File: src/rtl/peg_l2_rx_pkt_arb.sv
// Packet-granular round-robin arbiter: two L2 RS RX ports share one MAC RX pipeline.
// The grant locks from SOP to EOP, orphan beats in idle are dropped, and packets longer
// than MAX_PKT_BEATS are cut short with eop+error and their tail discarded.
// Optional statistics counters are enabled by defining PEG_L2_RX_PKT_ARB_STATS_EN.
module peg_l2_rx_pkt_arb #(
    parameter int unsigned PKT_DATA_W    = 64,
    parameter int unsigned PKT_SIZE_W    = 16,
    parameter int unsigned MAX_PKT_BEATS = 200,
    parameter int unsigned BEAT_CNTR_W   = 8
) (
    input  logic                  i_clk,
    input  logic                  i_rst,
    input  logic                  i_p0_pkt_valid,
    input  logic                  i_p0_pkt_sop,
    input  logic                  i_p0_pkt_eop,
    input  logic [PKT_DATA_W-1:0] i_p0_pkt_data,
    input  logic [PKT_SIZE_W-1:0] i_p0_pkt_size,
    input  logic                  i_p0_pkt_error,
    output logic                  o_p0_pkt_ready,
    input  logic                  i_p1_pkt_valid,
    input  logic                  i_p1_pkt_sop,
    input  logic                  i_p1_pkt_eop,
    input  logic [PKT_DATA_W-1:0] i_p1_pkt_data,
    input  logic [PKT_SIZE_W-1:0] i_p1_pkt_size,
    input  logic                  i_p1_pkt_error,
    output logic                  o_p1_pkt_ready,
    input  logic                  i_mac_pkt_ready,
`ifdef PEG_L2_RX_PKT_ARB_STATS_EN
    output logic [31:0]           o_stats_p0_pkt_cnt,
    output logic [31:0]           o_stats_p1_pkt_cnt,
    output logic [15:0]           o_stats_orphan_cnt,
    output logic [15:0]           o_stats_trunc_cnt,
`endif
    output logic                  o_mac_pkt_valid,
    output logic                  o_mac_pkt_sop,
    output logic                  o_mac_pkt_eop,
    output logic [PKT_DATA_W-1:0] o_mac_pkt_data,
    output logic [PKT_SIZE_W-1:0] o_mac_pkt_size,
    output logic                  o_mac_pkt_error,
    output logic                  o_mac_pkt_port
);

    typedef enum logic [1:0] {
        StIdle    = 2'd0,
        StXfer    = 2'd1,
        StDiscard = 2'd2
    } state_e;

    localparam logic [BEAT_CNTR_W-1:0] LastBeat = BEAT_CNTR_W'(MAX_PKT_BEATS - 1);

    state_e                 r_state;
    state_e                 w_state_nxt;
    logic                   r_rr_ptr;
    logic                   w_rr_ptr_nxt;
    logic                   r_grant;
    logic                   w_grant_nxt;
    logic [BEAT_CNTR_W-1:0] r_beat_cntr;
    logic [BEAT_CNTR_W-1:0] w_beat_cntr_nxt;

    logic                   w_req0;
    logic                   w_req1;
    logic                   w_orph0;
    logic                   w_orph1;
    logic                   w_sel_valid;
    logic                   w_sel_sop;
    logic                   w_sel_eop;
    logic [PKT_DATA_W-1:0]  w_sel_data;
    logic [PKT_SIZE_W-1:0]  w_sel_size;
    logic                   w_sel_error;
    logic                   w_trunc;
    logic                   w_mac_hs;
    logic                   w_eop_fwd;
    logic                   w_trunc_fwd;
    logic [1:0]             w_orphan_drops;

    // Request decode and granted-port mux; the data path stays combinational.
    always_comb begin
        w_req0      = i_p0_pkt_valid & i_p0_pkt_sop;
        w_req1      = i_p1_pkt_valid & i_p1_pkt_sop;
        w_orph0     = i_p0_pkt_valid & ~i_p0_pkt_sop;
        w_orph1     = i_p1_pkt_valid & ~i_p1_pkt_sop;
        w_sel_valid = r_grant ? i_p1_pkt_valid : i_p0_pkt_valid;
        w_sel_sop   = r_grant ? i_p1_pkt_sop   : i_p0_pkt_sop;
        w_sel_eop   = r_grant ? i_p1_pkt_eop   : i_p0_pkt_eop;
        w_sel_data  = r_grant ? i_p1_pkt_data  : i_p0_pkt_data;
        w_sel_size  = r_grant ? i_p1_pkt_size  : i_p0_pkt_size;
        w_sel_error = r_grant ? i_p1_pkt_error : i_p0_pkt_error;
        // Last permitted beat without EOP: close the packet ourselves.
        w_trunc     = w_sel_valid & ~w_sel_eop & (r_beat_cntr == LastBeat);
        w_mac_hs    = w_sel_valid & i_mac_pkt_ready;
    end

    // FSM next state, grant/round-robin/beat-count updates and all outputs.
    always_comb begin
        w_state_nxt     = r_state;
        w_grant_nxt     = r_grant;
        w_rr_ptr_nxt    = r_rr_ptr;
        w_beat_cntr_nxt = r_beat_cntr;
        o_mac_pkt_valid = 1'b0;
        o_mac_pkt_sop   = 1'b0;
        o_mac_pkt_eop   = 1'b0;
        o_mac_pkt_data  = '0;
        o_mac_pkt_size  = '0;
        o_mac_pkt_error = 1'b0;
        o_mac_pkt_port  = 1'b0;
        o_p0_pkt_ready  = 1'b0;
        o_p1_pkt_ready  = 1'b0;
        w_eop_fwd       = 1'b0;
        w_trunc_fwd     = 1'b0;
        w_orphan_drops  = 2'd0;
        unique case (r_state)
            StIdle: begin
                // SOP beats are held for XFER; non-SOP beats are orphans and get flushed.
                o_p0_pkt_ready  = w_orph0;
                o_p1_pkt_ready  = w_orph1;
                w_orphan_drops  = {1'b0, w_orph0} + {1'b0, w_orph1};
                w_beat_cntr_nxt = '0;
                if (w_req0 && w_req1) begin
                    w_grant_nxt = r_rr_ptr;
                    w_state_nxt = StXfer;
                end else if (w_req0) begin
                    w_grant_nxt = 1'b0;
                    w_state_nxt = StXfer;
                end else if (w_req1) begin
                    w_grant_nxt = 1'b1;
                    w_state_nxt = StXfer;
                end
            end
            StXfer: begin
                o_mac_pkt_valid = w_sel_valid;
                o_mac_pkt_sop   = w_sel_sop;
                o_mac_pkt_eop   = w_sel_eop | w_trunc;
                o_mac_pkt_data  = w_sel_data;
                o_mac_pkt_size  = w_sel_size;
                o_mac_pkt_error = w_sel_error | w_trunc;
                o_mac_pkt_port  = r_grant;
                if (r_grant) begin
                    o_p1_pkt_ready = i_mac_pkt_ready;
                end else begin
                    o_p0_pkt_ready = i_mac_pkt_ready;
                end
                if (w_mac_hs) begin
                    if (w_sel_eop) begin
                        w_state_nxt     = StIdle;
                        w_rr_ptr_nxt    = ~r_grant;
                        w_beat_cntr_nxt = '0;
                        w_eop_fwd       = 1'b1;
                    end else if (w_trunc) begin
                        w_state_nxt     = StDiscard;
                        w_beat_cntr_nxt = '0;
                        w_trunc_fwd     = 1'b1;
                    end else begin
                        w_beat_cntr_nxt = r_beat_cntr + BEAT_CNTR_W'(1);
                    end
                end
            end
            StDiscard: begin
                // Flush the rest of the runaway packet, including its EOP beat.
                if (r_grant) begin
                    o_p1_pkt_ready = 1'b1;
                end else begin
                    o_p0_pkt_ready = 1'b1;
                end
                if (w_sel_valid && w_sel_eop) begin
                    w_state_nxt  = StIdle;
                    w_rr_ptr_nxt = ~r_grant;
                end
            end
            default: begin
                w_state_nxt = StIdle;
            end
        endcase
    end

    // Arbiter state registers with synchronous reset.
    always_ff @(posedge i_clk) begin
        if (i_rst) begin
            r_state     <= StIdle;
            r_rr_ptr    <= 1'b0;
            r_grant     <= 1'b0;
            r_beat_cntr <= '0;
        end else begin
            r_state     <= w_state_nxt;
            r_rr_ptr    <= w_rr_ptr_nxt;
            r_grant     <= w_grant_nxt;
            r_beat_cntr <= w_beat_cntr_nxt;
        end
    end

`ifdef PEG_L2_RX_PKT_ARB_STATS_EN
    logic [31:0] r_stats_p0_pkt_cnt;
    logic [31:0] r_stats_p1_pkt_cnt;
    logic [15:0] r_stats_orphan_cnt;
    logic [15:0] r_stats_trunc_cnt;
    logic [16:0] w_orphan_sum;
    logic        w_pkt_fwd;

    // A truncated beat reaches the MAC with eop set, so it counts as a forwarded packet.
    always_comb begin
        w_pkt_fwd    = w_eop_fwd | w_trunc_fwd;
        w_orphan_sum = {1'b0, r_stats_orphan_cnt} + {15'd0, w_orphan_drops};
    end

    // Saturating statistics counters.
    always_ff @(posedge i_clk) begin
        if (i_rst) begin
            r_stats_p0_pkt_cnt <= '0;
            r_stats_p1_pkt_cnt <= '0;
            r_stats_orphan_cnt <= '0;
            r_stats_trunc_cnt  <= '0;
        end else begin
            if (w_pkt_fwd && !r_grant && (r_stats_p0_pkt_cnt != '1)) begin
                r_stats_p0_pkt_cnt <= r_stats_p0_pkt_cnt + 32'd1;
            end
            if (w_pkt_fwd && r_grant && (r_stats_p1_pkt_cnt != '1)) begin
                r_stats_p1_pkt_cnt <= r_stats_p1_pkt_cnt + 32'd1;
            end
            r_stats_orphan_cnt <= w_orphan_sum[16] ? 16'hFFFF : w_orphan_sum[15:0];
            if (w_trunc_fwd && (r_stats_trunc_cnt != '1)) begin
                r_stats_trunc_cnt <= r_stats_trunc_cnt + 16'd1;
            end
        end
    end

    assign o_stats_p0_pkt_cnt = r_stats_p0_pkt_cnt;
    assign o_stats_p1_pkt_cnt = r_stats_p1_pkt_cnt;
    assign o_stats_orphan_cnt = r_stats_orphan_cnt;
    assign o_stats_trunc_cnt  = r_stats_trunc_cnt;
`endif

endmodule

File: config.mk
export PLATFORM = ihp-sg13g2
export DESIGN_NAME = peg_l2_rx_pkt_arb
export DESIGN_NICKNAME = d
export VERILOG_FILES = /design/src/rtl/peg_l2_rx_pkt_arb.sv
export SDC_FILE = /design/constraint.sdc
export NUM_CORES = 1
export LEC_CHECK = 0
export ABC_CLOCK_PERIOD_IN_PS = 2870
export BUFFER_PORTS_ARGS = -buffer_cell sg13g2_buf_2
export CORE_UTILIZATION = 42
export DETAILED_ROUTE_END_ITERATION = 6
export HOLD_SLACK_MARGIN = 0.02
export PLACE_DENSITY = 0.9
export RECOVER_POWER = 50
export SKIP_CTS_REPAIR_TIMING = 1
export SLEW_MARGIN = 20
export SYNTH_ARGS = -nofsm -noshare
export SYNTH_HDL_FRONTEND = slang
export SYNTH_SLANG_ARGS = --single-unit
File: constraint.sdc
create_clock -name i_clk -period 2.87 [get_ports i_clk]
set_input_delay 0.1435 -clock i_clk [delete_from_list [all_inputs] [get_ports i_clk]]
set_output_delay 0.1435 -clock i_clk [all_outputs]
set_load 0.01 [all_outputs]
File: ihp-sg13g2_excerpts/config.mk
# From ihp-sg13g2/config.mk (excerpt)
# The design's config.mk overrides what is set with ?=.
export DONT_USE_CELLS += \
sg13g2_lgcp_1 \
sg13g2_sighold \
sg13g2_slgcp_1 \
sg13g2_dfrbp_2
export CORE_MARGIN ?= 17.5
export PLACE_DENSITY ?= 0.65
export MIN_ROUTING_LAYER    ?= Metal2
export MAX_ROUTING_LAYER    ?= Metal5
File: ihp-sg13g2_excerpts/tech.lef
# From ihp-sg13g2/lef/sg13g2_tech.lef (excerpt)
LAYER Metal1
  TYPE ROUTING ;
  DIRECTION HORIZONTAL ;
  PITCH 0.42 ;
  WIDTH 0.16 ;
END Metal1
LAYER Metal2
  TYPE ROUTING ;
  DIRECTION VERTICAL ;
  PITCH 0.48 ;
  WIDTH 0.20 ;
END Metal2
LAYER Metal3
  TYPE ROUTING ;
  DIRECTION HORIZONTAL ;
  PITCH 0.42 ;
  WIDTH 0.20 ;
END Metal3
LAYER Metal4
  TYPE ROUTING ;
  DIRECTION VERTICAL ;
  PITCH 0.48 ;
  WIDTH 0.20 ;
END Metal4
LAYER Metal5
  TYPE ROUTING ;
  DIRECTION HORIZONTAL ;
  PITCH 0.42 ;
  WIDTH 0.20 ;
END Metal5
# From ihp-sg13g2/lef/sg13g2_stdcell.lef (excerpt)
SITE CoreSite
  CLASS CORE ;
  SIZE 0.48 BY 3.78 ;
END CoreSite
File: ihp-sg13g2_excerpts/setRC.tcl
# From ihp-sg13g2/setRC.tcl (excerpt)
# kohm/um and pF/um, for estimates until the routed wires are extracted.
set_layer_rc -layer Metal2 -resistance 2.53519E-03 -capacitance 1.69121E-04
set_layer_rc -layer Metal3 -resistance 1.54329E-03 -capacitance 1.82832E-04
set_layer_rc -layer Metal4 -resistance 6.31424E-04 -capacitance 1.66454E-04
set_layer_rc -layer Metal5 -resistance 6.84051E-04 -capacitance 8.57431E-05
set_wire_rc -signal -resistance 2.07259E-03 -capacitance 1.73072E-04
set_wire_rc -clock -resistance 2.48603E-03 -capacitance 1.44812E-04
File: ihp-sg13g2_excerpts/cells.lib
/* Parts of the Liberty data used for synthesis and timing (excerpt, values as in the source).
   Cells: for some kinds of gate, the type with the most instances after synthesis. Some cells of
   the worst setup path after layout are included. Delay tables are given for some arcs of that
   path, cut to the rows and columns near its slews and loads. Everything else is left out. */
/* ihp-sg13g2/lib/sg13g2_stdcell_typ_1p20V_25C.lib */
library (sg13g2_stdcell_typ_1p20V_25C) {
  delay_model : table_lookup;
  capacitive_load_unit (1,pf);
  leakage_power_unit : "1pW";
  time_unit : "1ns";
  voltage_unit : "1V";
  input_threshold_pct_fall : 50;
  input_threshold_pct_rise : 50;
  nom_temperature : 25;
  nom_voltage : 1.2;
  output_threshold_pct_fall : 50;
  output_threshold_pct_rise : 50;
  slew_lower_threshold_pct_fall : 20;
  slew_lower_threshold_pct_rise : 20;
  slew_upper_threshold_pct_fall : 80;
  slew_upper_threshold_pct_rise : 80;
  operating_conditions (sg13g2_stdcell_typ_1p20V_25C) {
    process : 1;
    temperature : 25;
    voltage : 1.2;
  }
  lu_table_template (TIMING_DELAY_7x7ds1) {
    variable_1 : input_net_transition;
    variable_2 : total_output_net_capacitance;
  }
  cell (sg13g2_a21oi_1) {
    area : 9.072;
    cell_leakage_power : 114.477;
    pin (Y) {
      direction : "output";
      function : "!((A1*A2)+B1)";
      max_capacitance : 0.3;
      timing () {
        related_pin : "A1";
        timing_sense : negative_unate;
        timing_type : combinational;
        cell_rise (TIMING_DELAY_7x7ds1) {
          index_1 ("0.0186, 0.0966");
          index_2 ("0.001, 0.0234, 0.039");
          values ( \
            "0.0469102, 0.178703, 0.268736", \
            "0.0726478, 0.211162, 0.301619" \
          );
        }
      }
    }
    pin (A1) {
      direction : "input";
      capacitance : 0.00301392;
      rise_capacitance : 0.00298592;
      fall_capacitance : 0.00304192;
    }
    pin (A2) {
      direction : "input";
      capacitance : 0.00304949;
      rise_capacitance : 0.00309582;
      fall_capacitance : 0.00300316;
    }
    pin (B1) {
      direction : "input";
      capacitance : 0.00287829;
      rise_capacitance : 0.0029488;
      fall_capacitance : 0.00280779;
    }
  }
  cell (sg13g2_buf_1) {
    area : 7.2576;
    cell_leakage_power : 110.317;
    pin (X) {
      direction : "output";
      function : "A";
      max_capacitance : 0.3;
      timing () {
        related_pin : "A";
        timing_sense : positive_unate;
        timing_type : combinational;
        cell_rise (TIMING_DELAY_7x7ds1) {
          index_1 ("0.0186, 0.0966, 0.174");
          index_2 ("0.001, 0.0234, 0.039, 0.0648");
          values ( \
            "0.0497009, 0.115315, 0.158891, 0.230819", \
            "0.0829743, 0.149228, 0.192875, 0.26469", \
            "0.103788, 0.170779, 0.214343, 0.286279" \
          );
        }
      }
    }
    pin (A) {
      direction : "input";
      capacitance : 0.00226339;
      rise_capacitance : 0.00229273;
      fall_capacitance : 0.00223405;
    }
  }
  cell (sg13g2_buf_2) {
    area : 9.072;
    pin (X) {
      direction : "output";
      function : "A";
      max_capacitance : 0.6;
      timing () {
        related_pin : "A";
        timing_sense : positive_unate;
        timing_type : combinational;
        cell_rise (TIMING_DELAY_7x7ds1) {
          index_1 ("0.0186, 0.0966, 0.174");
          index_2 ("0.001, 0.0468, 0.078");
          values ( \
            "0.0560683, 0.126202, 0.169967", \
            "0.0935084, 0.164723, 0.20844", \
            "0.117733, 0.190429, 0.234213" \
          );
        }
      }
    }
    pin (A) {
      direction : "input";
      capacitance : 0.00261926;
      rise_capacitance : 0.002663;
      fall_capacitance : 0.00257552;
    }
  }
  cell (sg13g2_dfrbpq_1) {
    area : 48.9888;
    pin (Q) {
      direction : "output";
      function : "IQ";
      max_capacitance : 0.3;
      timing () {
        related_pin : "CLK";
        timing_sense : non_unate;
        timing_type : rising_edge;
        cell_rise (TIMING_DELAY_7x7ds1) {
          index_1 ("0.0186, 0.0966");
          index_2 ("0.001, 0.0234, 0.039");
          values ( \
            "0.156312, 0.221556, 0.264872", \
            "0.193883, 0.259702, 0.303134" \
          );
        }
      }
    }
    pin (CLK) {
      direction : "input";
      capacitance : 0.00276968;
      rise_capacitance : 0.00296935;
      fall_capacitance : 0.00253673;
    }
    pin (D) {
      direction : "input";
      capacitance : 0.00141962;
      rise_capacitance : 0.00140953;
      fall_capacitance : 0.00142972;
    }
    pin (RESET_B) {
      direction : "input";
      capacitance : 0.00508666;
      rise_capacitance : 0.00509659;
      fall_capacitance : 0.00507838;
    }
    ff (IQ,IQN) {
      clear : "RESET_B'";
      clocked_on : "CLK";
      next_state : "D";
    }
  }
  cell (sg13g2_nand2_1) {
    area : 7.2576;
    pin (Y) {
      direction : "output";
      function : "!(A*B)";
      max_capacitance : 0.3;
      timing () {
        related_pin : "A";
        timing_sense : negative_unate;
        timing_type : combinational;
        cell_fall (TIMING_DELAY_7x7ds1) {
          index_1 ("0.0966, 0.174, 0.3294");
          index_2 ("0.001, 0.0234");
          values ( \
            "0.0529312, 0.165599", \
            "0.0657727, 0.201198", \
            "0.083334, 0.257155" \
          );
        }
      }
    }
    pin (A) {
      direction : "input";
      capacitance : 0.00288593;
      rise_capacitance : 0.00292764;
      fall_capacitance : 0.00284422;
    }
    pin (B) {
      direction : "input";
      capacitance : 0.00297812;
      rise_capacitance : 0.00309603;
      fall_capacitance : 0.0028602;
    }
  }
  cell (sg13g2_nand2b_1) {
    area : 9.072;
    cell_leakage_power : 128.618;
    pin (Y) {
      direction : "output";
      function : "!(!A_N*B)";
      max_capacitance : 0.3;
    }
    pin (A_N) {
      direction : "input";
      capacitance : 0.00224218;
      rise_capacitance : 0.0022721;
      fall_capacitance : 0.00221226;
    }
    pin (B) {
      direction : "input";
      capacitance : 0.00302537;
      rise_capacitance : 0.00314371;
      fall_capacitance : 0.00290704;
    }
  }
}
# Word-level counts from Yosys, hierarchy flattened

Index checks and enable logic that the tools add are counted.

Bits in registers: 12
Output and inout port bits: 87
Logic and storage cells: 74

$add $sub $neg: 1
Equal/unequal tests: 8
Muxes and demuxes: 38
Bitwise gates (word level): 13
Reductions and logical operators: 10

Operators with widths:

| cell                | count |
|---|---|
| $mux 64             | 2 |
| $mux 16             | 2 |
| $mux 8              | 3 |
| $mux 1              | 19 |
| $pmux 8 s2          | 1 |
| $mux 2              | 7 |
| $add 8x1->8 const B | 1 |
| $eq 8x8->1 const B  | 1 |
| $reduce_and 4->1    | 2 |
| $and 1x1->1         | 7 |
| $ne 2x2->1 const B  | 3 |
| $pmux 1 s3          | 2 |
| $pmux 2 s3          | 1 |
| $ne 4x4->1 const B  | 1 |
| $not 1->1           | 4 |
| $reduce_and 2->1    | 2 |
| $reduce_bool 2->1   | 2 |
| $ne 3x3->1 const B  | 1 |
| $reduce_bool 3->1   | 1 |
| $eq 2x1->1 const B  | 1 |
| $eq 2x2->1 const B  | 1 |
| $logic_and 1x1->1   | 2 |
| $logic_not 2->1     | 1 |
| $or 1x1->1          | 2 |
| $pmux 1 s2          | 1 |

# Logic depth before layout (Yosys ltp)

Word-level depth: 8
Gate-level depth with buffers: 7
Gate-level depth less buffers: 5

# Worst setup path before layout

No wires, ideal clock.

Path kind: reg2reg
Start: register r_grant
End: register r_beat_cntr[7]
Setup time: 0.127 ns
Arrival: 0.892 ns
Slack: 1.851 ns
Cell stages (with the launch flop): 8
Buffers on the path: 2
Period minus slack after synthesis: 1.019 ns
Path through: dfrbpq_1 -> buf_8 -> mux2_1 -> or2_1 -> buf_4 -> nor4_2 -> nand3b_1 -> o21ai_1

Longest elaborated chain between the ends: 8

RTL lines:

| element                   | RTL line | text |
|---|---|---|
| start: declaration        | 55       | `logic r_grant;` |
| start signal: assignment  | 185      | `r_grant <= w_grant_nxt;` |
| $mux 1                    | 84       | `w_sel_eop = r_grant ? i_p1_pkt_eop : i_p0_pkt_eop;` |
| $not 1->1                 | 89       | `w_trunc = w_sel_valid & ~w_sel_eop & (r_beat_cntr == LastBeat);` |
| $and 1x1->1 (2 in series) | 89       |  |
| $mux 8                    | 148      | `end else if (w_trunc) begin` |
| $mux 8                    | 143      | `if (w_sel_eop) begin` |
| $mux 8                    | 142      | `if (w_mac_hs) begin` |
| $pmux 8 s2                | 111      | `unique case (r_state)` |
| end signal: assignment    | 186      | `r_beat_cntr <= w_beat_cntr_nxt;` |
| end: declaration          | 57       | `logic [BEAT_CNTR_W-1:0] r_beat_cntr;` |

Several ways; a longest one is shown, not always the timed one. The select of a mux whose other input is x is not followed.
A chain may end at the register's enable or synchronous reset.

# Worst setup path after layout

Start: register r_grant
End: output o_mac_pkt_data[13]

Longest elaborated chain between the ends: 2

RTL lines:

| element          | RTL line | text |
|---|---|---|
| $mux 64          | 85       | `w_sel_data = r_grant ? i_p1_pkt_data : i_p0_pkt_data;` |
| $mux 64          | 111      |  |
| end: declaration | 37       | `output logic [PKT_DATA_W-1:0] o_mac_pkt_data,` |

Every way passes these cells.

# Cells and area after synthesis, for the excerpt's cell types

Instances and area:

| cell type                     | count | area of all instances (um^2) |
|---|---|---|
| a21oi_1                       | 94    | 852.8 |
| nand2b_1                      | 87    | 789.3 |
| nand2_1                       | 85    | 616.9 |
| buf_1                         | 29    | 210.5 |
| dfrbpq_1                      | 12    | 587.9 |
| types not in the excerpt (26) | 70    | 725.7 |
| total                         | 377   | 3783.0 |

# Slew, load and delay along the final worst setup path

Extracted parasitics: loads include the wires, and delays are computed at the effective capacitance, not at the whole load.

Path kind: reg2out
Clock arrival at the launching flip-flop: 0.1704 ns

Arcs:

| cell type | pins     | transitions  | input wire delay (ns) | input transition (ns) | output load (pF) | arc delay (ns) |
|---|---|---|---|---|---|---|
| dfrbpq_1  | CLK -> Q | rise -> rise | 0.0000                | 0.0441                | 0.0231           | 0.2331 |
| buf_1     | A -> X   | rise -> rise | 0.0001                | 0.1002                | 0.0237           | 0.1509 |
| buf_1     | A -> X   | rise -> rise | 0.0003                | 0.1031                | 0.0183           | 0.1359 |
| buf_1     | A -> X   | rise -> rise | 0.0001                | 0.0831                | 0.0218           | 0.1386 |
| buf_1     | A -> X   | rise -> rise | 0.0002                | 0.0965                | 0.0215           | 0.1434 |
| buf_1     | A -> X   | rise -> rise | 0.0003                | 0.0953                | 0.0271           | 0.1588 |
| buf_1     | A -> X   | rise -> rise | 0.0003                | 0.1165                | 0.0286           | 0.1692 |
| nand2_1   | A -> Y   | rise -> fall | 0.0002                | 0.1228                | 0.0063           | 0.0858 |
| a21oi_1   | A1 -> Y  | fall -> rise | 0.0001                | 0.0632                | 0.0070           | 0.0980 |
| buf_2     | A -> X   | rise -> rise | 0.0001                | 0.0926                | 0.0135           | 0.1109 |

Arrival: 1.5971 ns
Data required time: 2.7265 ns
Slack: 1.1294 ns

==> reports/results.ini <==
[drt]
wire_per_inst_um = 25.02
vias_per_cell = 5.302
final_antenna_net_count = 0
dr.pass1.iters = 4
dr.first_iter.drc_count = 233
wirelength_um = 16510
route.detailed.drc = 0
vias = 3499

[critical_path]
max_stage_delay_ps = 230
worstPathCellList = buf_1, buf_1, buf_1, buf_1, buf_1, buf_1, nand2_1, a21oi_1, buf_2
reg2reg_slack_ps = 1390
path_class = reg2out
timing.rr.start = r_grant
startpoint_type = flop
rr_endpoint = r_beat_cntr[5]
critPathMaxFanout = 8
cp_data_required_time_ps = 2730
r2r_cells = 7
worst_path_most_repeated_cell = buf_1
cp_slowest_cell = dfrbpq_1
crit_arrival_ps = 1600
cp-end-kind = output pin

[pwr]
power_frac_seq = 0.362
switching_share = 0.3286
switchingPower_uw = 210.4
p_int_uw = 429.8
p_leak_uw = 0.1724
clock_power_share = 0.114
comb_power_share = 0.525
power.total_uw = 640.4
power.density_nw_per_um2 = 103.1
irDropWorstVdd_mv = 4.845

[yosys]
synth_comb_area_leader = simple AND/OR/NAND/NOR gates
ys_types = 31
synth-xor-area-share = 0
yosysSeqAreaShare = 0.1554
ys_warn_count = 1
muxShareOfSynthArea = 0.009592
netlist_area_um2 = 3783
syn_avg_cell_area_um2 = 10.03
syn_inst = 377
yosys.area_share.simple = 0.4878
synth_seq_cells = 12
synth_compound_area_frac = 0.2753

[clocking]
clkTransAtPathRegs_ps = 40
htree_num_levels = 1
root_buffer = buf_4
cts_max_path_buffers = 2
cts_made_buffers = 3
clock_latency_ps = 170
cts_tree = done
numClockSinks = 12

[floorplanning]
coreArea_um2 = 8578
fp.dieW_um = 129.9
dieArea_um2 = 16880
die_h_um = 129.9
rows = 24
start_util = 0.4410
n_tap_cell = 0
pin_count = 258

[worst_hold_path]
worst_hold_startpoint = i_mac_pkt_ready
hold_end = r_state[1]
hold_depth = 3
worst_hold_path_type = in2reg

[finish]
final_cell_mix = buf_2, a21oi_1, nand2b_1, nand2_1, buf_1
fin_nets = 833
diodes = 0
final_common_cell = buf_2
syn2layout_area_growth_pct = 64.27
finalInstanceArea_um2 = 6214
drive_gt1_frac = 0.3364
final_cells = 660

[grt]
grt_max_degree = 9
grtUsageTotal = 0.1258
gr-total-overflow = 0
grt_pass1_vias = 3273
gr-usage-metal2 = 0.3345
use_metal3 = 0.1850
grt-busiest-layer = Metal2
antenna_found_initial = 0
grt_pass1_wl_um = 24030
metal4_usage = 0.003855

[run]
maxCapViolations = 0

[timing]
setup_tns_ps = 0
worst_pin_slew_ps = 225.5
hold_violations = 0
fin_skew_ps = 1.997
slew_violations = 0
rsz0062_at_grt = no
drv_fanout = 0
relSlewSlack = 0.9101
fin_ws_ps = 1129
setup_violations = 0
layout_min_cycle_time_ps = 1741
fmax_mhz = 574.5
finalCritPeriodShare = 0.6065

[placement]
io_buffer_count = 257
post-dp-hpwl_um = 15000
finalWeightedCongestion = 0.6610
dp_cells = 657
dp_slack_ps = 1327
dpl_cell_area_um2 = 6258

[status]
status = complete, no violations

==> sequential cells by signal, indices dropped and copies added (netlist names) <==
signal,flops
r_state,2
r_beat_cntr,8
r_rr_ptr,1
r_grant,1
==> cell usage after synthesis <==
master / count / area (um2)
or2_1: 1 / 9.072
mux2_1: 2 / 36.29
nand2b_1: 87 / 789.3
or3_1: 1 / 12.70
a22oi_1: 1 / 10.85
a21oi_1: 94 / 852.8
nand3_1: 7 / 63.50
a221oi_1: 1 / 14.52
nor2b_1: 6 / 54.43
and3_1: 2 / 25.40
nand2_2: 1 / 10.89
o21ai_1: 12 / 108.9
nor4_1: 1 / 10.89
and4_1: 1 / 14.52
nand3b_1: 2 / 25.40
inv_1: 3 / 16.33
buf_4: 1 / 14.52
buf_8: 1 / 23.59
nor3_2: 1 / 16.33
nand4_1: 4 / 43.55
dfrbpq_1: 12 / 587.9
nor4_2: 1 / 21.77
buf_1: 29 / 210.5
a21oi_2: 2 / 29.03
or4_1: 1 / 14.52
and2_1: 3 / 27.22
nor2_1: 11 / 79.83
nor3_1: 1 / 9.072
nand2_1: 85 / 616.9
tiehi: 1 / 7.258
a21o_1: 2 / 25.40
==> worst max-delay path by stage <==
stage                                     to     from  depth (start not counted)
after floorplan               r_beat_cntr[7]  r_grant                          7
after global placement    o_mac_pkt_data[12]  r_grant                          9
after detailed placement  o_mac_pkt_data[11]  r_grant                          9
after CTS                 o_mac_pkt_data[11]  r_grant                          9
after global routing      o_mac_pkt_data[13]  r_grant                          9
final                     o_mac_pkt_data[13]  r_grant                          9
==> layout make-up <==
cell class,count,area [um2]
tie,12,87.09
sequential,12,587.9
multi-input combinational,330,2910
timing repair buffer,300,2569
clock buffer,3,43.55
fill,519,2364
inverter,3,16.33
==> stage by stage <==
step	hold slack, ps	utilization
global placement	303.4	0.7295
finish	200.1	0.7244
CTS	194.4	0.7346
global route	206.7	0.7244
floorplan	259.4	-
detailed placement	306.8	0.7295
==> routing by layer <==
| layer | vias up | routed length, um | share of wire |
|---|---|---|---|
| Metal5 | - | 9 | 0.00055 |
| Metal1 | 1815 | - | - |
| Metal2 | 1590 | 9213 | 0.56 |
| Metal4 | 2 | 446 | 0.027 |
| Metal3 | 92 | 6842 | 0.41 |
==> worst max-delay path, delay by kind of cell (launching register included) <==
family	cells	cell delay, ps
buffers and inverters	7	1010
DFF	1	230
AOI/OAI and AO/OA	1	100
and+or+nand+nor	1	90
==> power by group through the flow <==
| stage | logic, uW | clock network [uW] | registers, uW |
|---|---|---|---|
| after floorplan | 157 | 0 | 234 |
| after global placement | 330 | 0 | 234 |
| after detailed placement | 340 | 0 | 234 |
| after CTS | 341 | 74.1 | 231 |
| after global routing | 365 | 79.1 | 232 |
| final | 336 | 72.7 | 232 |
==> kinds of logic after synthesis <==
kind of cell | after synthesis
DFF | 12
buffers and inverters | 34
AOI/OAI and AO/OA | 112
muxes | 2
and+or+nand+nor | 216
other | 1
Power figures use the tool's default switching activity.
